This design was run with a modified .lib file in place of the original IHP SG13G2 PDK's. Gate delays, capacitances and power were changed (see the excerpt below), so these are not the results of the original IHP SG13G2. The PDK's .lef, .gds and wire RC files are unchanged.

$ cat src/rtl/touch_filter.sv
// Touch-panel coordinate filter: synchronises the pen interrupt, drops the first
// settling sample of each touch and averages 2**N_LOG2 samples per output.
module touch_filter #(
    parameter int N_LOG2    = 2,
    parameter int TIMEOUT   = 50000,
    parameter int PENUP_CYC = 16
) (
    input  logic        iCLK,
    input  logic        iRST_n,
    input  logic [11:0] iX_COORD,
    input  logic [11:0] iY_COORD,
    input  logic        iCOORD_VALID,
    input  logic        iADC_PENIRQ_n,
    output logic [11:0] oX_AVG,
    output logic [11:0] oY_AVG,
    output logic        oVALID,
    output logic        oTOUCH
);

    localparam int ACC_W = 12 + N_LOG2;
    localparam int CNT_W = N_LOG2;
    localparam int TO_W  = $clog2(TIMEOUT + 1);
    localparam int PU_W  = $clog2(PENUP_CYC + 1);

    typedef enum logic [1:0] {
        IDLE,
        DISCARD,
        ACCUM
    } state_t;

    state_t             state;
    state_t             state_next;
    logic               pen_meta;
    logic               pen;
    logic [PU_W-1:0]    penup_cnt;
    logic [TO_W-1:0]    timeout_cnt;
    logic [ACC_W-1:0]   acc_x;
    logic [ACC_W-1:0]   acc_y;
    logic [CNT_W-1:0]   sample_cnt;
    logic [ACC_W-1:0]   sum_x;
    logic [ACC_W-1:0]   sum_y;
    logic               active;
    logic               penup_exit;
    logic               timeout_exit;
    logic               leave;
    logic               accept;
    logic               complete;

    // Synchroniser resets to pen-up so a reset never looks like a touch.
    always_ff @(posedge iCLK or negedge iRST_n) begin
        if (!iRST_n) begin
            pen_meta <= 1'b1;
            pen      <= 1'b1;
        end else begin
            pen_meta <= iADC_PENIRQ_n;
            pen      <= pen_meta;
        end
    end

    // Exits take priority over a coincident strobe, so the strobe is never accepted.
    always_comb begin
        active       = (state != IDLE);
        penup_exit   = active && pen && (penup_cnt == PU_W'(PENUP_CYC - 1));
        timeout_exit = active && (timeout_cnt == TO_W'(TIMEOUT - 1));
        leave        = penup_exit || timeout_exit;
        accept       = active && iCOORD_VALID && !leave;
        sum_x        = acc_x + ACC_W'(iX_COORD);
        sum_y        = acc_y + ACC_W'(iY_COORD);
        complete     = (state == ACCUM) && accept &&
                       (sample_cnt == CNT_W'(2**N_LOG2 - 1));
    end

    always_comb begin
        state_next = state;
        case (state)
            IDLE:    if (!pen) state_next = DISCARD;
            DISCARD: begin
                if (leave)       state_next = IDLE;
                else if (accept) state_next = ACCUM;
            end
            ACCUM:   if (leave) state_next = IDLE;
            default: state_next = IDLE;
        endcase
    end

    always_ff @(posedge iCLK or negedge iRST_n) begin
        if (!iRST_n) state <= IDLE;
        else         state <= state_next;
    end

    always_ff @(posedge iCLK or negedge iRST_n) begin
        if (!iRST_n) begin
            penup_cnt   <= '0;
            timeout_cnt <= '0;
        end else begin
            if (!active || !pen || leave) penup_cnt <= '0;
            else                          penup_cnt <= penup_cnt + PU_W'(1);

            if (!active || leave || accept) timeout_cnt <= '0;
            else                            timeout_cnt <= timeout_cnt + TO_W'(1);
        end
    end

    // Partial sums are dropped on every exit; a completed block restarts from zero.
    always_ff @(posedge iCLK or negedge iRST_n) begin
        if (!iRST_n) begin
            acc_x      <= '0;
            acc_y      <= '0;
            sample_cnt <= '0;
        end else if (!active || leave || complete) begin
            acc_x      <= '0;
            acc_y      <= '0;
            sample_cnt <= '0;
        end else if (accept && state == ACCUM) begin
            acc_x      <= sum_x;
            acc_y      <= sum_y;
            sample_cnt <= sample_cnt + CNT_W'(1);
        end
    end

    always_ff @(posedge iCLK or negedge iRST_n) begin
        if (!iRST_n) begin
            oX_AVG <= '0;
            oY_AVG <= '0;
            oVALID <= 1'b0;
            oTOUCH <= 1'b0;
        end else begin
            oVALID <= complete;
            if (complete) begin
                oX_AVG <= sum_x[ACC_W-1:N_LOG2];
                oY_AVG <= sum_y[ACC_W-1:N_LOG2];
            end
            if (leave)         oTOUCH <= 1'b0;
            else if (complete) oTOUCH <= 1'b1;
        end
    end

endmodule
$ cat config.mk
export PLATFORM = ihp-sg13g2
export DESIGN_NAME = touch_filter
export DESIGN_NICKNAME = d
export VERILOG_FILES = /design/src/rtl/touch_filter.sv
export SDC_FILE = /design/constraint.sdc
export NUM_CORES = 1
export LEC_CHECK = 0
export BUFFER_PORTS_ARGS = -buffer_cell sg13g2_buf_2
export CAP_MARGIN = 20
export CORE_AREA = 22 22 123 200
export DETAILED_ROUTE_END_ITERATION = 10
export DIE_AREA = 0 0 145 222
export HOLD_SLACK_MARGIN = 0.03
export LIB_FILES = /design/modified/sg13g2_stdcell_typ_1p20V_25C.lib
export MAX_ROUTING_LAYER = Metal4
export PLACE_DENSITY = 0.7
export SYNTH_ARGS = -nofsm -noshare
export SYNTH_HDL_FRONTEND = slang
export SYNTH_SLANG_ARGS = --single-unit
export TNS_END_PERCENT = 20
$ cat constraint.sdc
create_clock -name iCLK -period 2.2 [get_ports iCLK]
set_input_delay 0.22 -clock iCLK [delete_from_list [all_inputs] [get_ports iCLK]]
set_output_delay 0.22 -clock iCLK [all_outputs]
set_load 0.02 [all_outputs]
$ cat ihp-sg13g2_excerpts/config.mk
# Excerpt of ihp-sg13g2/config.mk
# The design's config.mk overrides what is set with ?=.
export DONT_USE_CELLS += \
sg13g2_lgcp_1 \
sg13g2_sighold \
sg13g2_slgcp_1 \
sg13g2_dfrbp_2
export IO_PLACER_V ?= Metal2
export IO_PLACER_H ?= Metal3
export CORE_MARGIN ?= 17.5
export PLACE_DENSITY ?= 0.65
export MIN_ROUTING_LAYER    ?= Metal2
export MAX_ROUTING_LAYER    ?= Metal5
$ cat ihp-sg13g2_excerpts/tech.lef
# Excerpt of ihp-sg13g2/lef/sg13g2_tech.lef
LAYER Metal1
  TYPE ROUTING ;
  DIRECTION HORIZONTAL ;
  PITCH 0.42 ;
  WIDTH 0.16 ;
END Metal1
LAYER Metal2
  TYPE ROUTING ;
  DIRECTION VERTICAL ;
  PITCH 0.48 ;
  WIDTH 0.20 ;
END Metal2
LAYER Metal3
  TYPE ROUTING ;
  DIRECTION HORIZONTAL ;
  PITCH 0.42 ;
  WIDTH 0.20 ;
END Metal3
LAYER Metal4
  TYPE ROUTING ;
  DIRECTION VERTICAL ;
  PITCH 0.48 ;
  WIDTH 0.20 ;
END Metal4
LAYER Metal5
  TYPE ROUTING ;
  DIRECTION HORIZONTAL ;
  PITCH 0.42 ;
  WIDTH 0.20 ;
END Metal5
# Excerpt of ihp-sg13g2/lef/sg13g2_stdcell.lef
SITE CoreSite
  CLASS CORE ;
  SIZE 0.48 BY 3.78 ;
END CoreSite
$ cat ihp-sg13g2_excerpts/setRC.tcl
# Excerpt of ihp-sg13g2/setRC.tcl
# kohm/um and pF/um, for estimates until the routed wires are extracted.
set_layer_rc -layer Metal2 -resistance 2.53519E-03 -capacitance 1.69121E-04
set_layer_rc -layer Metal3 -resistance 1.54329E-03 -capacitance 1.82832E-04
set_layer_rc -layer Metal4 -resistance 6.31424E-04 -capacitance 1.66454E-04
set_layer_rc -layer Metal5 -resistance 6.84051E-04 -capacitance 8.57431E-05
set_wire_rc -signal -resistance 2.07259E-03 -capacitance 1.73072E-04
set_wire_rc -clock -resistance 2.48603E-03 -capacitance 1.44812E-04
$ cat ihp-sg13g2_excerpts/modified/cells.lib
/* Modified .lib (not the original IHP SG13G2 values) */
/* An excerpt, not the whole library; the values are the modified ones that the flow read. It holds,
   for a selection of cell families, the type with the most total area after synthesis of run 1. It
   also covers part of the worst setup path after synthesis of run 1. Delay tables are given for
   some arcs of that path, cut to the rows and columns near its slews and loads. Of an arc's
   conditions, only those that set its delay on the path are kept. The other tables are samples, cut
   to their first index points. Everything else is left out. */
/* /design/modified/sg13g2_stdcell_typ_1p20V_25C.lib (modified) */
library (sg13g2_stdcell_typ_1p20V_25C) {
  delay_model : table_lookup;
  capacitive_load_unit (1,pf);
  leakage_power_unit : "1pW";
  time_unit : "1ns";
  voltage_unit : "1V";
  nom_voltage : 1.2;
  power_lut_template (POWER_7x7ds1) {
    variable_1 : input_transition_time;
    variable_2 : total_output_net_capacitance;
  }
  lu_table_template (TIMING_DELAY_7x7ds1) {
    variable_1 : input_net_transition;
    variable_2 : total_output_net_capacitance;
  }
  power_lut_template (passive_POWER_7x1ds1) {
    variable_1 : input_transition_time;
  }
  cell (sg13g2_a21o_1) {
    area : 12.7008;
    cell_leakage_power : 118.722;
    pin (X) {
      direction : "output";
      function : "((A1*A2)+B1)";
      max_capacitance : 0.3;
      timing () {
        related_pin : "A2";
        timing_sense : positive_unate;
        timing_type : combinational;
        when : "!B1";
        cell_fall (TIMING_DELAY_7x7ds1) {
          index_1 ("0.0186, 0.0966");
          index_2 ("0.001, 0.0234");
          values ( \
            "0.11463, 0.188138", \
            "0.150257, 0.224514" \
          );
        }
      }
    }
    pin (A1) {
      direction : "input";
      capacitance : 0.00328827;
    }
    pin (A2) {
      direction : "input";
      capacitance : 0.00339688;
    }
    pin (B1) {
      direction : "input";
      capacitance : 0.00318427;
    }
  }
  cell (sg13g2_a221oi_1) {
    area : 14.5152;
    pin (Y) {
      direction : "output";
      function : "!((A1*A2)+(B1*B2)+C1)";
      max_capacitance : 0.3;
      timing () {
        related_pin : "A1";
        timing_sense : negative_unate;
        timing_type : combinational;
        when : "(A2 * B1 * !B2 * !C1)";
        cell_rise (TIMING_DELAY_7x7ds1) {
          index_1 ("0.0186, 0.0966");
          index_2 ("0.001, 0.0234");
          values ( \
            "0.121741, 0.350379", \
            "0.154056, 0.385092" \
          );
        }
      }
      timing () {
        related_pin : "A1";
        timing_sense : negative_unate;
        timing_type : combinational;
        when : "(A2 * !B1 * !B2 * !C1)";
        cell_fall (TIMING_DELAY_7x7ds1) {
          index_1 ("0.0186, 0.0966, 0.174");
          index_2 ("0.001, 0.0234");
          values ( \
            "0.0584948, 0.172597", \
            "0.099671, 0.220616", \
            "0.12736, 0.264504" \
          );
        }
      }
    }
    pin (A1) {
      direction : "input";
      capacitance : 0.00358953;
    }
    pin (A2) {
      direction : "input";
      capacitance : 0.00363299;
    }
    pin (B1) {
      direction : "input";
      capacitance : 0.00353868;
    }
    pin (B2) {
      direction : "input";
      capacitance : 0.00365491;
    }
    pin (C1) {
      direction : "input";
      capacitance : 0.00345564;
    }
  }
  cell (sg13g2_and2_1) {
    area : 9.072;
    cell_leakage_power : 122.473;
    pin (X) {
      direction : "output";
      function : "(A*B)";
      max_capacitance : 0.3;
      timing () {
        related_pin : "A";
        timing_sense : positive_unate;
        timing_type : combinational;
        cell_rise (TIMING_DELAY_7x7ds1) {
          index_1 ("0.0186, 0.0966, 0.174");
          index_2 ("0.001, 0.0234, 0.039");
          values ( \
            "0.053701, 0.109416, 0.144816", \
            "0.0797746, 0.136278, 0.171616", \
            "0.0968849, 0.154058, 0.189579" \
          );
        }
      }
    }
    pin (A) {
      direction : "input";
      capacitance : 0.00277139;
    }
    pin (B) {
      direction : "input";
      capacitance : 0.00276437;
    }
  }
  cell (sg13g2_buf_1) {
    area : 7.2576;
    cell_leakage_power : 113.627;
    pin (X) {
      direction : "output";
      function : "A";
      max_capacitance : 0.3;
      timing () {
        related_pin : "A";
        timing_sense : positive_unate;
        timing_type : combinational;
        cell_rise (TIMING_DELAY_7x7ds1) {
          index_1 ("0.0186, 0.0966");
          index_2 ("0.001, 0.0234");
          values ( \
            "0.0323056, 0.0749548", \
            "0.0539333, 0.0969982" \
          );
        }
      }
    }
    pin (A) {
      direction : "input";
      capacitance : 0.00278397;
    }
  }
  cell (sg13g2_dfrbpq_1) {
    area : 48.9888;
    cell_leakage_power : 387.992;
    pin (Q) {
      direction : "output";
      function : "IQ";
      max_capacitance : 0.3;
      timing () {
        related_pin : "CLK";
        timing_sense : non_unate;
        timing_type : rising_edge;
        cell_rise (TIMING_DELAY_7x7ds1) {
          index_1 ("0.0186, 0.0966, 0.174");
          index_2 ("0.001, 0.0234, 0.039");
          values ( \
            "0.114108, 0.161736, 0.193357", \
            "0.141535, 0.189582, 0.221288", \
            "0.160273, 0.208232, 0.23993" \
          );
        }
      }
    }
    pin (CLK) {
      direction : "input";
      capacitance : 0.0026035;
      internal_power () {
        rise_power (passive_POWER_7x1ds1) {
          index_1 ("0.0186, 0.0966, 0.174");
          values ( \
            "0.0160179, 0.0154577, 0.015496" \
          );
        }
      }
    }
    pin (D) {
      direction : "input";
      capacitance : 0.00133444;
    }
    pin (RESET_B) {
      direction : "input";
      capacitance : 0.00478146;
    }
    ff (IQ,IQN) {
      clear : "RESET_B'";
      clocked_on : "CLK";
      next_state : "D";
    }
  }
  cell (sg13g2_inv_1) {
    area : 5.4432;
    cell_leakage_power : 59.853;
    pin (Y) {
      direction : "output";
      function : "!(A)";
      max_capacitance : 0.3;
      timing () {
        related_pin : "A";
        timing_sense : negative_unate;
        timing_type : combinational;
        cell_rise (TIMING_DELAY_7x7ds1) {
          index_1 ("0.0186, 0.0966");
          index_2 ("0.001, 0.0234, 0.039");
          values ( \
            "0.0226212, 0.0933866, 0.140951", \
            "0.0438167, 0.140117, 0.189576" \
          );
        }
      }
    }
    pin (A) {
      direction : "input";
      capacitance : 0.00321154;
    }
  }
  cell (sg13g2_mux2_1) {
    area : 18.144;
    cell_leakage_power : 238.949;
    pin (X) {
      direction : "output";
      function : "(!S*A0)+(S*A1)";
      max_capacitance : 0.3;
      timing () {
        related_pin : "A0";
        timing_sense : positive_unate;
        timing_type : combinational;
        cell_rise (TIMING_DELAY_7x7ds1) {
          index_1 ("0.0186, 0.0966, 0.174");
          index_2 ("0.001, 0.0234, 0.039");
          values ( \
            "0.0676534, 0.128128, 0.16614", \
            "0.0980647, 0.158824, 0.196918", \
            "0.118759, 0.180283, 0.2185" \
          );
        }
      }
    }
    pin (A0) {
      direction : "input";
      capacitance : 0.00286397;
    }
    pin (A1) {
      direction : "input";
      capacitance : 0.00297115;
    }
    pin (S) {
      direction : "input";
      capacitance : 0.00520182;
    }
  }
  cell (sg13g2_nand2_1) {
    area : 7.2576;
    cell_leakage_power : 93.4324;
    pin (Y) {
      direction : "output";
      function : "!(A*B)";
      max_capacitance : 0.3;
    }
    pin (A) {
      direction : "input";
      capacitance : 0.00378057;
    }
    pin (B) {
      direction : "input";
      capacitance : 0.00390134;
    }
  }
  cell (sg13g2_nand3b_1) {
    area : 12.7008;
    pin (Y) {
      direction : "output";
      function : "!(!A_N*B*C)";
      max_capacitance : 0.3;
      timing () {
        related_pin : "A_N";
        timing_sense : positive_unate;
        timing_type : combinational;
        cell_rise (TIMING_DELAY_7x7ds1) {
          index_1 ("0.0186, 0.0966, 0.174");
          index_2 ("0.001, 0.0234");
          values ( \
            "0.0466717, 0.101575", \
            "0.0750949, 0.130536", \
            "0.0931455, 0.148962" \
          );
        }
      }
    }
    pin (A_N) {
      direction : "input";
      capacitance : 0.00291155;
    }
    pin (B) {
      direction : "input";
      capacitance : 0.00389475;
    }
    pin (C) {
      direction : "input";
      capacitance : 0.00391669;
    }
  }
  cell (sg13g2_nor2_1) {
    area : 7.2576;
    cell_leakage_power : 59.7049;
    pin (Y) {
      direction : "output";
      function : "!(A+B)";
      max_capacitance : 0.3;
      timing () {
        related_pin : "A";
        timing_sense : negative_unate;
        timing_type : combinational;
        cell_rise (TIMING_DELAY_7x7ds1) {
          index_1 ("0.0186, 0.0966, 0.174");
          index_2 ("0.001, 0.0234, 0.039");
          values ( \
            "0.0352362, 0.14525, 0.220665", \
            "0.0551129, 0.171394, 0.247062", \
            "0.0659131, 0.194205, 0.270838" \
          );
        }
      }
      internal_power () {
        related_pin : "B";
        rise_power (POWER_7x7ds1) {
          index_1 ("0.0186, 0.0966, 0.174");
          index_2 ("0.001, 0.0234");
          values ( \
            "0.00315613, 0.00374646", \
            "0.00303827, 0.00338857", \
            "0.00325599, 0.00335732" \
          );
        }
      }
    }
    pin (A) {
      direction : "input";
      capacitance : 0.00361841;
    }
    pin (B) {
      direction : "input";
      capacitance : 0.00347368;
    }
  }
  cell (sg13g2_o21ai_1) {
    area : 9.072;
    cell_leakage_power : 86.1152;
    pin (Y) {
      direction : "output";
      function : "!((A1+A2)*B1)";
      max_capacitance : 0.3;
      timing () {
        related_pin : "A2";
        timing_sense : negative_unate;
        timing_type : combinational;
        cell_rise (TIMING_DELAY_7x7ds1) {
          index_1 ("0.0186, 0.0966");
          index_2 ("0.001, 0.0234, 0.039");
          values ( \
            "0.043278, 0.160109, 0.239565", \
            "0.0650441, 0.186474, 0.26619" \
          );
        }
      }
    }
    pin (A1) {
      direction : "input";
      capacitance : 0.00394471;
    }
    pin (A2) {
      direction : "input";
      capacitance : 0.0039085;
    }
    pin (B1) {
      direction : "input";
      capacitance : 0.00375527;
    }
  }
  cell (sg13g2_or2_1) {
    area : 9.072;
    cell_leakage_power : 71.2349;
    pin (X) {
      direction : "output";
      function : "(A+B)";
      max_capacitance : 0.3;
    }
    pin (A) {
      direction : "input";
      capacitance : 0.00264156;
    }
    pin (B) {
      direction : "input";
      capacitance : 0.00245792;
    }
  }
  cell (sg13g2_or4_1) {
    area : 14.5152;
    pin (X) {
      direction : "output";
      function : "(A+B+C+D)";
      max_capacitance : 0.3;
      timing () {
        related_pin : "B";
        timing_sense : positive_unate;
        timing_type : combinational;
        cell_fall (TIMING_DELAY_7x7ds1) {
          index_1 ("0.0186, 0.0966, 0.174");
          index_2 ("0.001, 0.0234");
          values ( \
            "0.146873, 0.217289", \
            "0.168359, 0.238902", \
            "0.184402, 0.255439" \
          );
        }
      }
    }
    pin (A) {
      direction : "input";
      capacitance : 0.002769;
    }
    pin (B) {
      direction : "input";
      capacitance : 0.00267195;
    }
    pin (C) {
      direction : "input";
      capacitance : 0.0026369;
    }
    pin (D) {
      direction : "input";
      capacitance : 0.00254905;
    }
  }
  cell (sg13g2_xnor2_1) {
    area : 14.5152;
    cell_leakage_power : 146.075;
    pin (Y) {
      direction : "output";
      function : "!(A^B)";
      max_capacitance : 0.3;
      timing () {
        related_pin : "A";
        timing_sense : non_unate;
        timing_type : combinational;
        cell_rise (TIMING_DELAY_7x7ds1) {
          index_1 ("0.0186, 0.0966");
          index_2 ("0.001, 0.0234");
          values ( \
            "0.0353575, 0.12117", \
            "0.0532596, 0.142079" \
          );
        }
      }
      internal_power () {
        related_pin : "B";
        rise_power (POWER_7x7ds1) {
          index_1 ("0.0186, 0.0966, 0.174");
          index_2 ("0.001, 0.0234, 0.039");
          values ( \
            "0.00707965, 0.00705022, 0.00688961", \
            "0.00677955, 0.00691986, 0.00688576", \
            "0.00678451, 0.00693226, 0.00688332" \
          );
        }
      }
    }
    pin (A) {
      direction : "input";
      capacitance : 0.0062964;
    }
    pin (B) {
      direction : "input";
      capacitance : 0.00569891;
    }
  }
}
The following results are with the modified .lib, not the original.
After elaboration in Yosys (flattened, before gate mapping):

Cells that the tools add are included.

* register bits: 81
* input port bits: 28
* output and inout port bits: 26
* logic and storage cells: 61

* add/subtract/negate cells: 5
* equal/unequal tests: 8
* mux-type cells: 15
* reduce and logical (&&, ||, !) cells: 21

Operators by type and width (count)
* $mux 14: 4
* $add 14x12->14: 2
* $add 16x1->16 const B: 1
* $eq 16x16->1 const B: 1
* $mux 16: 1
* $mux 2: 6
* $logic_and 1x1->1: 7
* $logic_or 1x1->1: 6
* $pmux 2 s3: 1
* $reduce_bool 2->1: 3
* $add 5x1->5 const B: 1
* $eq 5x4->1 const B: 1
* $mux 5: 1
* $eq 2x2->1 const B: 2
* $ne 2x2->1 const B: 2
* $logic_not 1->1: 3
* $ne 3x3->1 const B: 1
* $reduce_and 3->1: 1
* $add 2x1->2 const B: 1
* $eq 2x1->1 const B: 1
* $logic_not 2->1: 1
* $mux 1: 2

Longest topological paths before layout:

Gate-level depths: netlist of run 1.

* word-level depth: 10
* depth in mapped cells: 13
* depth with buffers taken out: 11

Worst setup path before layout of run 1:

OpenSTA, ideal clock, no wires.

* path type: in2reg
* start point: in iY_COORD[0]
* end point: reg acc_y[12]
* library setup time: 91 ps
* arrival: 1644 ps
* required time: 2109 ps
* path slack: 465 ps
* stages on the path: 10
* path buffers: 0
* cells stage by stage: a22oi_1 o21ai_1 a21o_1 a22oi_1 nand3b_1 a221oi_1 or4_1 a221oi_1 a21oi_1 o21ai_1

* cells in the longest elaborated chain, start to end: 3

Ends and longest elaborated chain
* from (decl): RTL line 11 `input logic [11:0] iY_COORD,`
* $add 14x12->14: RTL line 68 `sum_y = acc_y + ACC_W'(iY_COORD);`
* $mux 14: RTL line 114 `end else if (accept && state == ACCUM) begin`
* $mux 14: RTL line 110 `end else if (!active || leave || complete) begin`
* to (signal assigned): RTL line 116 `acc_y <= sum_y;`
* to (decl): RTL line 38 `logic [ACC_W-1:0] acc_y;`

Every way passes these cells. The select of a mux whose other input is x is not followed.
A chain may end at the register's enable or synchronous reset.

Final worst setup path of run 1:

* start point: reg acc_y[1]
* end point: reg acc_y[12]

* cells in the longest elaborated chain, start to end: 3

Ends and longest elaborated chain (RTL line)
* $add 14x12->14: 68
* $mux 14: 114
* $mux 14: 110

Every way passes these cells. The select of a mux whose other input is x is not followed.

Use of the excerpt's cells after synthesis of run 1:

Instances and area
* dfrbpq_1: count 81, total area 3968.1 um2
* xnor2_1: count 39, total area 566.1 um2
* nor2_1: count 72, total area 522.5 um2
* o21ai_1: count 56, total area 508.0 um2
* nand2_1: count 65, total area 471.7 um2
* a21o_1: count 18, total area 228.6 um2
* inv_1: count 30, total area 163.3 um2
* a221oi_1: count 11, total area 159.7 um2
* buf_1: count 20, total area 145.2 um2
* and2_1: count 15, total area 136.1 um2
* or2_1: count 10, total area 90.7 um2
* mux2_1: count 2, total area 36.3 um2
* nand3b_1: count 2, total area 25.4 um2
* or4_1: count 1, total area 14.5 um2
* types not in the excerpt (15): count 140, total area 1560.0 um2
* all cells: count 562, total area 8596.3 um2

Worst setup path after synthesis of run 1, arc by arc:

OpenSTA, ideal clock, no wires.

* path type: in2reg
* arrival at the input port: 0.2200 ns

Arcs
* a22oi_1: arc B1->Y, edge in and out fall->rise, input transition 0.0000 ns, fanout 2, load 0.0077 pF, cell delay 0.1013 ns
* o21ai_1: arc A2->Y, edge in and out rise->fall, input transition 0.1159 ns, fanout 2, load 0.0071 pF, cell delay 0.0708 ns
* a21o_1: arc A2->X, edge in and out fall->fall, input transition 0.0484 ns, fanout 2, load 0.0064 pF, cell delay 0.1460 ns
* a22oi_1: arc A2->Y, edge in and out fall->rise, input transition 0.0428 ns, fanout 3, load 0.0100 pF, cell delay 0.1412 ns
* nand3b_1: arc A_N->Y, edge in and out rise->rise, input transition 0.1419 ns, fanout 4, load 0.0164 pF, cell delay 0.1240 ns
* a221oi_1: arc A1->Y, edge in and out rise->fall, input transition 0.0774 ns, fanout 2, load 0.0054 pF, cell delay 0.1129 ns
* or4_1: arc B->X, edge in and out fall->fall, input transition 0.0986 ns, fanout 2, load 0.0073 pF, cell delay 0.1886 ns
* a221oi_1: arc A1->Y, edge in and out fall->rise, input transition 0.0453 ns, fanout 5, load 0.0190 pF, cell delay 0.3172 ns
* a21oi_1: arc A2->Y, edge in and out rise->fall, input transition 0.3449 ns, fanout 1, load 0.0037 pF, cell delay 0.1563 ns
* o21ai_1: arc A2->Y, edge in and out fall->rise, input transition 0.0939 ns, fanout 1, load 0.0013 pF, cell delay 0.0660 ns

* arrival: 1.6444 ns
* required time: 2.1094 ns
* path slack: 0.4651 ns

The following results are with the modified .lib, not the original.
==> results of run 1 <==
## worst max-delay path, stage by stage, from the launching register on
cell and delay [ns]:
dfrbpq_1 0.14, a22oi_1 0.15, o21ai_1 0.09, a21o_1 0.16, a22oi_1 0.17, nand3b_1 0.14
a221oi_1 0.14, or4_1 0.20, a221oi_1 0.32, a21oi_1 0.16, o21ai_1 0.07
## cells by family (layout without fill, tap and decap cells)
| family | count (synthesis) | after routing | share of synthesized area |
|---|---|---|---|
| mux | 2 | 2 | 0.00422 |
| simple gates | 237 | 237 | 0.229 |
| flops | 81 | 81 | 0.462 |
| buf+inv | 60 | 149 | 0.0540 |
| compound gates | 114 | 114 | 0.137 |
| xor+xnor | 68 | 68 | 0.115 |
## layout make-up
class,count,area share
clock buffers,32,0.0869
inverters,30,0.0165
multi-input cells,421,0.421
flip-flops and latches,81,0.402
repair buffers,87,0.0736
## layout by cell type (no fill, tap or decap)
cell / instances
a21o_1: 18
a21oi_1: 20
a221oi_1: 11
a22oi_1: 9
and2_1: 15
and3_1: 4
buf_1: 49
buf_16: 16
buf_2: 53
buf_8: 1
dfrbpq_1: 81
inv_1: 30
mux2_1: 2
nand2_1: 65
nand2b_1: 9
nand3_1: 20
nand3b_1: 2
nand4_1: 3
nor2_1: 72
nor2b_1: 4
nor3_1: 21
nor4_1: 6
o21ai_1: 56
or2_1: 10
or2_2: 2
or3_2: 3
or4_1: 1
xnor2_1: 39
xor2_1: 29
## cells in the mapped netlist (all sizes together)
master	instances	area [um2]
inv	30	163
nand4	3	32.7
or4	1	14.5
a21oi	20	181
xor2	29	421
xnor2	39	566
nand2	65	472
and2	15	136
mux2	2	36.3
nand3b	2	25.4
dfrbpq	81	3970
nor4	6	65.3
or3	3	43.5
o21ai	56	508
nand2b	9	81.6
nor3	21	191
nor2	72	523
nand3	20	181
and3	4	50.8
nor2b	4	36.3
a221oi	11	160
a22oi	9	97.6
buf	30	301
a21o	18	229
or2	12	112
## sequential cells by signal, indices dropped and copies added, names as in the netlist, 2 cells and up
register	flops
oX_AVG	12
oY_AVG	12
sample_cnt	2
acc_x	14
penup_cnt	5
timeout_cnt	16
state	2
acc_y	14
## worst max-delay path by stage
stage / depth (start not counted) / slack [ns] / to / from
3_5_place_dp: 11 / 0.27 / acc_y[12] / iY_COORD[0]
5_1_grt: 10 / 0.21 / acc_y[12] / acc_y[1]
2_1_floorplan: 10 / 0.47 / acc_y[12] / iY_COORD[0]
4_1_cts: 10 / 0.37 / acc_y[12] / acc_y[1]
6_report: 10 / 0.36 / acc_y[12] / acc_y[1]
3_3_place_gp: 11 / 0.32 / acc_y[12] / iY_COORD[1]
## power by group through the flow
stage	registers, mW	logic, mW	clock network, mW
after floorplan	3.40	0.892	0
after global placement	3.43	1.04	0
after detailed placement	3.44	1.06	0
after CTS	3.43	1.07	2.26
after global routing	3.45	1.19	2.32
final	3.43	1.07	2.23
## through the flow
step / power, mW / area, um2 / cells
after detailed placement: 4.50 / 9020 / 619
after floorplan: 4.29 / 8600 / 562
after global routing: 6.95 / 9880 / 651
after global placement: 4.47 / 9020 / 619
after CTS: 6.76 / 9880 / 651
final: 6.73 / 9880 / 651
## layer usage
layer,up-vias,track usage,wire [um]
Metal5,-,-,0
Metal4,0,0.00162,1030
Metal3,137,0.0918,5830
Metal2,1771,0.195,8620
Metal1,2109,-,-
==> summary.md, run 1 <==
| Metric | Value |
|---|---|
| Status | finished, violations left |
| Failing checks | fanout limit |
| DIE HEIGHT | 222 um |
| Clock Sinks | 81 |
| Starting density of the core | 0.490 |
| Seq/Total Area, Yosys | 0.462 |
| Post-synthesis cell area | 0.00860 mm2 |
| PostCTS Resize Cnt | 0 |
| CTS H-Tree Depth | 4 |
| Flop-to-flop setup slack | 0.36 ns |
| Register clock-pin slew on the reported worst setup and hold paths | 0.02 ns |
| Diodes inserted | 0 |
| CTS Buffer Depth | 2 |
| Max-fanout violation count | 1 |
| Number of CTS-inserted buffers | 17 |
| FF+latch count, synth | 81 |
| PD cells | 681 mW/mm2 |
| Critical Path Start Type | flip-flop |
| Fillers | 970 |
| Hold Vio Cnt, Final | 0 |
| Area Overhead vs Synth | 14.9% |
| Synthesized Nets | 590 |
| Final Max Tran Viols | 0 |
| Leakage | 424 nW |
| Ports | 54 |
| Yosys warnings | 1 |
| VDD IR-drop max | 9050 uV |
| Hold Path Stages | 2 |
| Gr ovfl total | 0 |
| Die Area | 0.0322 mm2 |
| Sw frac | 0.195 |
| Largest net degree at the start of global routing | 17 |
| RR Startpoint | acc_y[1] |
| Worst slew margin | 0.857 |
| Crit Path Category | flip-flop to flip-flop |
| Nets@finish | 666 |
| Worst R2R Path Depth | 10 |
| Min-delay src | iADC_PENIRQ_n |
| Hold Path End | pen_meta |
| Die W | 145 um |
| Sequential share of power | 0.510 |
| Gr usage total | 0.0957 |
| Routed WL | 15500 um |
| First-pass GRT wire length | 25000 um |
| Switch Pwr | 1.31 mW |
| Hold buffers post-CTS | 0 |
| Clock Tree Root | buf_8 |
| Worst hold slack | 0.0986 ns |
| Multi-input logic area | 0.00416 mm2 |
| Unrepaired setup endpoints after global routing | false |
| Placer Congestion | 0.626 |
| Cell-internal power | 5.41 mW |
| DRC | 0 |
| Worst Skew | 0.0121 ns |
| N_taps | 0 |
| Combinational Power Share | 0.158 |
| Vias per Instance | 6.17 |
| Via count | 4017 |
| Detail Placement HPWL | 12000 um |
| CP Data Required Time | 2.30 ns |
| Worst-Skew Late Latency | 0.20 ns |
| Layout cell share with drive strength beyond 1 | 0.115 |
| Cells after Synth | 562 |
| Core Area | 0.0175 mm2 |
| Final setup TNS | 0 ns |
| Initial antenna violation count | 0 |
| Worst setup EP type | flip-flop |
| Syn Area/Cell | 15.3 um2 |
| CTS tree | built |
| Reg-to-Reg End | acc_y[12] |
| Vias in the first global route | 3929 |
| MaxCap Viol Count | 0 |
| Peak Freq | 542 MHz |
| Min Tclk post-route | 1.84 ns |
| Setup WS pre-CTS | 0.270 ns |
| CP arrival | 1.95 ns |
| Crit-path max FO | 4 |
| Final core utilization | 0.564 |
| Clock Power Share | 0.332 |
| # setup viols final | 0 |
| Setup Buffers After CTS | 0 |
| Number of port buffers | 53 |
| Cell variety after synth | 29 |
| Final ANT Viol Nets | 0 |
| WL per Instance | 23.8 um |
| Worst slew pin tran | 0.358 ns |
| Final Worst Setup Slack | 0.355 ns |
| Initial DRC count | 204 |
| Fin crit share | 0.839 |
| Drt first pass iters | 5 |
| Register Area | 0.00397 mm2 |
| FP Rows | 46 |
| Min-delay worst type | primary input to flip-flop |
Note: power is estimated with default switching activity, not from simulation.
==> run 2: changes to the inputs <==
- ABC_AREA: unset -> 1
- CORE_AREA: 22 22 123 200 -> 22 22 115 187
- DIE_AREA: 0 0 145 222 -> 0 0 137 209
- PLACE_DENSITY: 0.7 -> 0.74
- clock period: 2.2 -> 1.6 ns (I/O delays scaled with it)
The following results are with the modified .lib, not the original.
==> summary.md, run 2 <==
| Metric | Value |
|---|---|
| Most frequent cells in the layout | 97 x nand2_1, 81 x dfrbpq_1, 54 x o21ai_1, 54 x buf_2, 47 x nor2_1 |
| Starting density of the core | 0.489 |
| Commonest non-fill, non-tap cell in the layout | nand2_1 |
| # setup viols final | 0 |
| Diodes inserted | 0 |
| Core Area | 0.0151 mm2 |
| FF+latch count, synth | 81 |
| VDD IR-drop max | 10100 uV |
| Compound-Gate Fraction of Synth Area | 0.0784 |
| Post-synth top flop | dfrbpq_1 |
| Hold Vio Cnt, Final | 0 |
| CP Data Required Time | 1.71 ns |
| Worst Skew | 0.00377 ns |
| Main combinational cell family by area after synthesis | simple AND/OR/NAND/NOR gates |
| XOR/XNOR Fraction of Synth Area | 0.0848 |
| Crit-path max FO | 8 |
| Number of CTS-inserted buffers | 17 |
| Largest net degree at the start of global routing | 17 |
| Initial DRC count | 157 |
| Final Max Tran Viols | 0 |
| Worst hold slack | 0.0541 ns |
| Gr usage total | 0.0899 |
| Crit Path Category | flip-flop to flip-flop |
| Count leader, synth | nand2_1 |
| Clock Tree Root | buf_8 |
| Gr ovfl total | 0 |
| Area Overhead vs Synth | 20.2% |
| Failing checks | fanout limit |
| DIE HEIGHT | 209 um |
| Syn Area/Cell | 16.0 um2 |
| Layout Cells excl Fill | 566 |
| Worst setup EP type | flip-flop |
| Power, Total | 9.53 mW |
| CP max stage cell | nand4_1 |
| Max-fanout violation count | 1 |
| Peak Freq | 684 MHz |
| Leakage | 357 nW |
| First-pass GRT wire length | 20800 um |
| N_taps | 0 |
| Share of the synthesized area in the top cell type | 0.539 |
| Register clock-pin slew on the reported worst setup and hold paths | 0.02 ns |
| CTS tree | built |
| Min Tclk post-route | 1.46 ns |
| Routed WL | 12800 um |
| Clock Sinks | 81 |
| Cells after Synth | 460 |
| Seq/Total Area, Yosys | 0.539 |
| Fin crit share | 0.914 |
| Ranking of synthesized cells by area | dfrbpq_1 54%, nand2_1 9.9%, o21ai_1 6.7%, nor2_1 4.7%, xor2_1 4.3% |
| Yosys warnings | 1 |
| Layout cell share with drive strength beyond 1 | 0.175 |
| Ports | 54 |
| Family with the most delay on the worst path | simple AND/OR/NAND/NOR gates |
| Initial antenna violation count | 0 |
| Number of flip-flops in the largest register | 16 |
| Nets@finish | 581 |
| PD cells | 1080 mW/mm2 |
| Drt first pass iters | 4 |
| Worst-Skew Late Latency | 0.20 ns |
| Placer Congestion | 0.622 |
| Post-synth top cells | 100 x nand2_1, 81 x dfrbpq_1, 54 x o21ai_1, 48 x nor2_1, 41 x inv_1 |
| Cell variety after synth | 28 |
| Synthesized Nets | 488 |
| CTS H-Tree Depth | 4 |
| Final Worst Setup Slack | 0.137 ns |
| Fillers | 796 |
| Worst slew margin | 0.924 |
| Min-delay worst type | primary input to flip-flop |
| Area leader, netlist | dfrbpq_1 |
| Die W | 137 um |
| Number of port buffers | 53 |
| CTS Buffer Depth | 2 |
| Setup WS pre-CTS | 0.0874 ns |
| Final ANT Viol Nets | 0 |
| Final core utilization | 0.588 |
| Simple-gate portion of the synthesized area | 0.230 |
| Detail Placement HPWL | 10000 um |
| Worst slew pin tran | 0.190 ns |
| CP arrival | 1.57 ns |
| Largest Register | timeout_cnt |
| Placed cell count | 533 |
| MaxCap Viol Count | 0 |
| WL per Instance | 22.5 um |
| Critical Path Start Type | flip-flop |
| Vias per Instance | 5.69 |
| Mux contribution to synthesized area | 0.0148 |
| DRC | 0 |
| Via count | 3218 |
| FP Rows | 43 |
| Worst Path Buf+Inv | 7 |
| Status | finished, violations left |
| Largest registers | timeout_cnt (16), acc_x (14), acc_y (14) |
| Die Area | 0.0286 mm2 |
| Post-synthesis cell area | 0.00736 mm2 |
| Most used cell, CP | nand2_2 |
| Cell Chain, Critical Path | nand2_2 -> inv_4 -> nand2_2 -> inv_4 -> nand2_2 -> inv_4 -> nand4_1 -> nand2_2 -> nor2_1 -> inv_1 -> nor2_1 -> inv_1 -> buf_1 -> buf_1 -> nand3_1 -> o21ai_1 |
| Vias in the first global route | 3331 |
| CP peak stage delay | 0.16 ns |
-- run 2: repair_timing --
action,4_1_cts,5_1_grt
setup buffers,0,1
hold buffers,0,0
resized for setup,0,4
endpoints found under the setup margin,0,6
-- run 2: per-layer routing --
layer	routed length [um]	part of all wire	GRT usage	up-vias
Metal2	7850	0.62	0.186	1439
Metal4	267	0.021	0	0
Metal1	-	-	-	1734
Metal5	0	0	-	-
Metal3	4630	0.36	0.0850	45
-- run 2: area by class of cell --
| type | instances | area, um2 | share of cell area |
|---|---|---|---|
| flip-flops and latches | 81 | 3970 | 0.448 |
| multi-input cells | 322 | 3020 | 0.341 |
| clock buffers | 32 | 858 | 0.0969 |
| repair buffers | 83 | 715 | 0.0808 |
| inverters | 48 | 292 | 0.0330 |
-- run 2: power breakdown --
| part | total, mW | internal (mW) | switching [mW] |
|---|---|---|---|
| sequential | 4.89 | 4.71 | 0.178 |
| combinational | 1.59 | 0.610 | 0.983 |
| clock | 3.05 | 2.34 | 0.716 |
| total | 9.53 | 7.66 | 1.88 |
-- run 2: worst paths after layout --
path | from | end | slack [ns] | cells after the start
max in group asynchronous | iRST_n | oX_AVG[3] | 1.08 | 4
worst min-delay path | iADC_PENIRQ_n | pen_meta | 0.05 | 2
worst min register to register | pen_meta | pen | 0.14 | 0
min in group asynchronous | iRST_n | timeout_cnt[11] | 0.22 | 2
worst max register to register | timeout_cnt[0] | acc_y[1] | 0.14 | 16
worst max-delay path | timeout_cnt[0] | acc_y[1] | 0.14 | 16
-- run 2: logic make-up (layout without fill, tap and decap cells) --
logic type	count (synthesis)	count (layout)
buffers and inverters	57	163
DFF	81	81
and+or+nand+nor	210	210
muxes	6	6
xor gates and xnor gates	43	43
AOI/OAI and AO/OA	63	63
-- run 2: through the flow --
stage | setup TNS [ns] | area (um2)
2_1_floorplan | 0 | 7360
3_3_place_gp | 0 | 7970
3_5_place_dp | 0 | 7970
4_1_cts | 0 | 8830
5_1_grt | -0.00844 | 8850
6_report | 0 | 8850
==> run 3: changes to the inputs <==
- BUFFER_PORTS_ARGS: -buffer_cell sg13g2_buf_2 -> unset
- DONT_BUFFER_PORTS: unset -> 1
- PLACE_DENSITY: 0.74 -> 0.69
The following results are with the modified .lib, not the original.
==> summary.md, run 3 (same netlist as run 2, synthesis figures left out) <==
| Metric | Value |
|---|---|
| Status | finished, violations left |
| Failing checks | fanout limit |
| # setup viols final | 0 |
| Die Area | 0.0286 mm2 |
| CP Data Required Time | 1.71 ns |
| Ports | 54 |
| Via count | 2879 |
| Die W | 137 um |
| Starting density of the core | 0.489 |
| Final core utilization | 0.549 |
| Register clock-pin slew on the reported worst setup and hold paths | 0.02 ns |
| CP arrival | 1.56 ns |
| Initial DRC count | 116 |
| Worst-Skew Late Latency | 0.20 ns |
| Final Max Tran Viols | 0 |
| Area Overhead vs Synth | 12.3% |
| Vias in the first global route | 2935 |
| Final ANT Viol Nets | 0 |
| Routed WL | 11600 um |
| Setup WS pre-CTS | 0.147 ns |
| FP Rows | 43 |
| MaxCap Viol Count | 0 |
| Detail Placement HPWL | 8680 um |
| Largest registers | timeout_cnt (16), acc_x (14), acc_y (14) |
| Family with the most delay on the worst path | simple AND/OR/NAND/NOR gates |
| Min-delay worst type | primary input to async pin |
| Most frequent cells in the layout | 99 x nand2_1, 81 x dfrbpq_1, 54 x o21ai_1 |
| Number of CTS-inserted buffers | 17 |
| Setup Buffers After CTS | 0 |
| CTS Buffer Depth | 2 |
| Largest Register | timeout_cnt |
| Drt first pass iters | 4 |
| CP max stage cell | dfrbpq_1 |
| Layout cell share with drive strength beyond 1 | 0.0838 |
| Worst setup EP type | flip-flop |
| Peak Freq | 689 MHz |
| Worst slew margin | 0.921 |
| Critical Path Start Type | flip-flop |
| Min Tclk post-route | 1.45 ns |
| Clock Tree Root | buf_8 |
| Largest net degree at the start of global routing | 82 |
| Gr ovfl total | 0 |
| Worst slew pin tran | 0.197 ns |
| Unrepaired setup endpoints after global routing | false |
| Worst Path Buf+Inv | 0 |
| DIE HEIGHT | 209 um |
| Core Area | 0.0151 mm2 |
| CTS tree | built |
| DRC | 0 |
| Crit Path Category | flip-flop to flip-flop |
| Fin crit share | 0.907 |
| Placer Congestion | 0.651 |
| Vias per Instance | 5.75 |
| Final setup TNS | 0 ns |
| VDD IR-drop max | 19300 uV |
| PD cells | 1130 mW/mm2 |
| Number of port buffers | 0 |
| Worst Skew | 0.00495 ns |
| WL per Instance | 23.1 um |
| Initial antenna violation count | 0 |
| Most used cell, CP | nand2_1 |
| Clock Sinks | 81 |
| CP peak stage delay | 0.14 ns |
| Crit-path max FO | 3 |
| Hold Vio Cnt, Final | 0 |
| Number of flip-flops in the largest register | 16 |
| N_taps | 0 |
| CTS H-Tree Depth | 4 |
| Leakage | 382 nW |
| Final Worst Setup Slack | 0.149 ns |
| Cell Chain, Critical Path | nand2_1 -> o21ai_1 -> nand2_1 -> nand2_1 -> nand2_1 -> nand2_1 -> nand2_1 -> nand2_1 -> nand2_1 -> nand2_1 -> nand2_1 -> nand2_2 -> nand2_1 -> nand2_1 -> nand2_1 -> nand2_1 -> nand2_1 -> nand2_1 -> nand2_1 -> xnor2_1 -> o21ai_1 |
| Power, Total | 9.35 mW |
| First-pass GRT wire length | 18700 um |
| Commonest non-fill, non-tap cell in the layout | nand2_1 |
| Gr usage total | 0.0812 |
| Diodes inserted | 0 |
| Nets@finish | 516 |
| Max-fanout violation count | 1 |
==> run 3: worst register-to-register path, delay by kind of cell, from the launching register on <==
family                    cells  stage delay [ns]
AOI/OAI and AO/OA             2             0.16
DFF                           1             0.14
and+or+nand+nor              18             0.99
xor gates and xnor gates      1             0.08
==> run 3: timing repair <==
action                     in CTS  in global routing
hold endpoints to repair        1                  0
hold buffers                    1                  0
gates resized for setup         0                  1
setup endpoints to repair       0                  4
==> run 3: path summary, 6_finish.rpt <==
| check | from | end | slack (ns) | cells past startpoint |
|---|---|---|---|---|
| max | acc_x[0] | acc_x[13] | 0.15 | 21 |
| min | iRST_n | acc_y[1] | 0.04 | 0 |
| min reg2reg | pen_meta | pen | 0.14 | 0 |
| min in group iCLK | iCOORD_VALID | timeout_cnt[8] | 0.08 | 3 |
| max reg2reg | acc_x[0] | acc_x[13] | 0.15 | 21 |
| max in group asynchronous | iRST_n | timeout_cnt[3] | 1.51 | 0 |
==> run 3: layout make-up <==
type | count | area (um2)
Fill cell | 796 | 6790
Sequential cell | 81 | 3970
Multi-Input combinational cell | 322 | 3010
Clock buffer | 32 | 858
Inverter | 48 | 292
Timing Repair Buffer | 18 | 143
==> run 3: report_power, final <==
group          total, mW  internal, mW  switching, mW
combinational       1.36         0.528          0.836
clock               3.05          2.34          0.716
sequential          4.93          4.71          0.223
total               9.35          7.58           1.78
==> run 3: stage by stage <==
stage          hold slack, ns  area, um2  cells
5_1_grt                0.0480       8270    501
3_5_place_dp            0.135       7390    468
4_1_cts                0.0551       8270    501
3_3_place_gp            0.134       7390    468
6_report               0.0427       8270    501
2_1_floorplan           0.133       7360    460
==> run 3: metal layers <==
metal,vias up,global-route usage,wire [um]
Metal3,29,0.0840,4830
Metal2,1248,0.159,6590
Metal4,0,0,139
Metal5,-,-,0
Metal1,1602,-,-
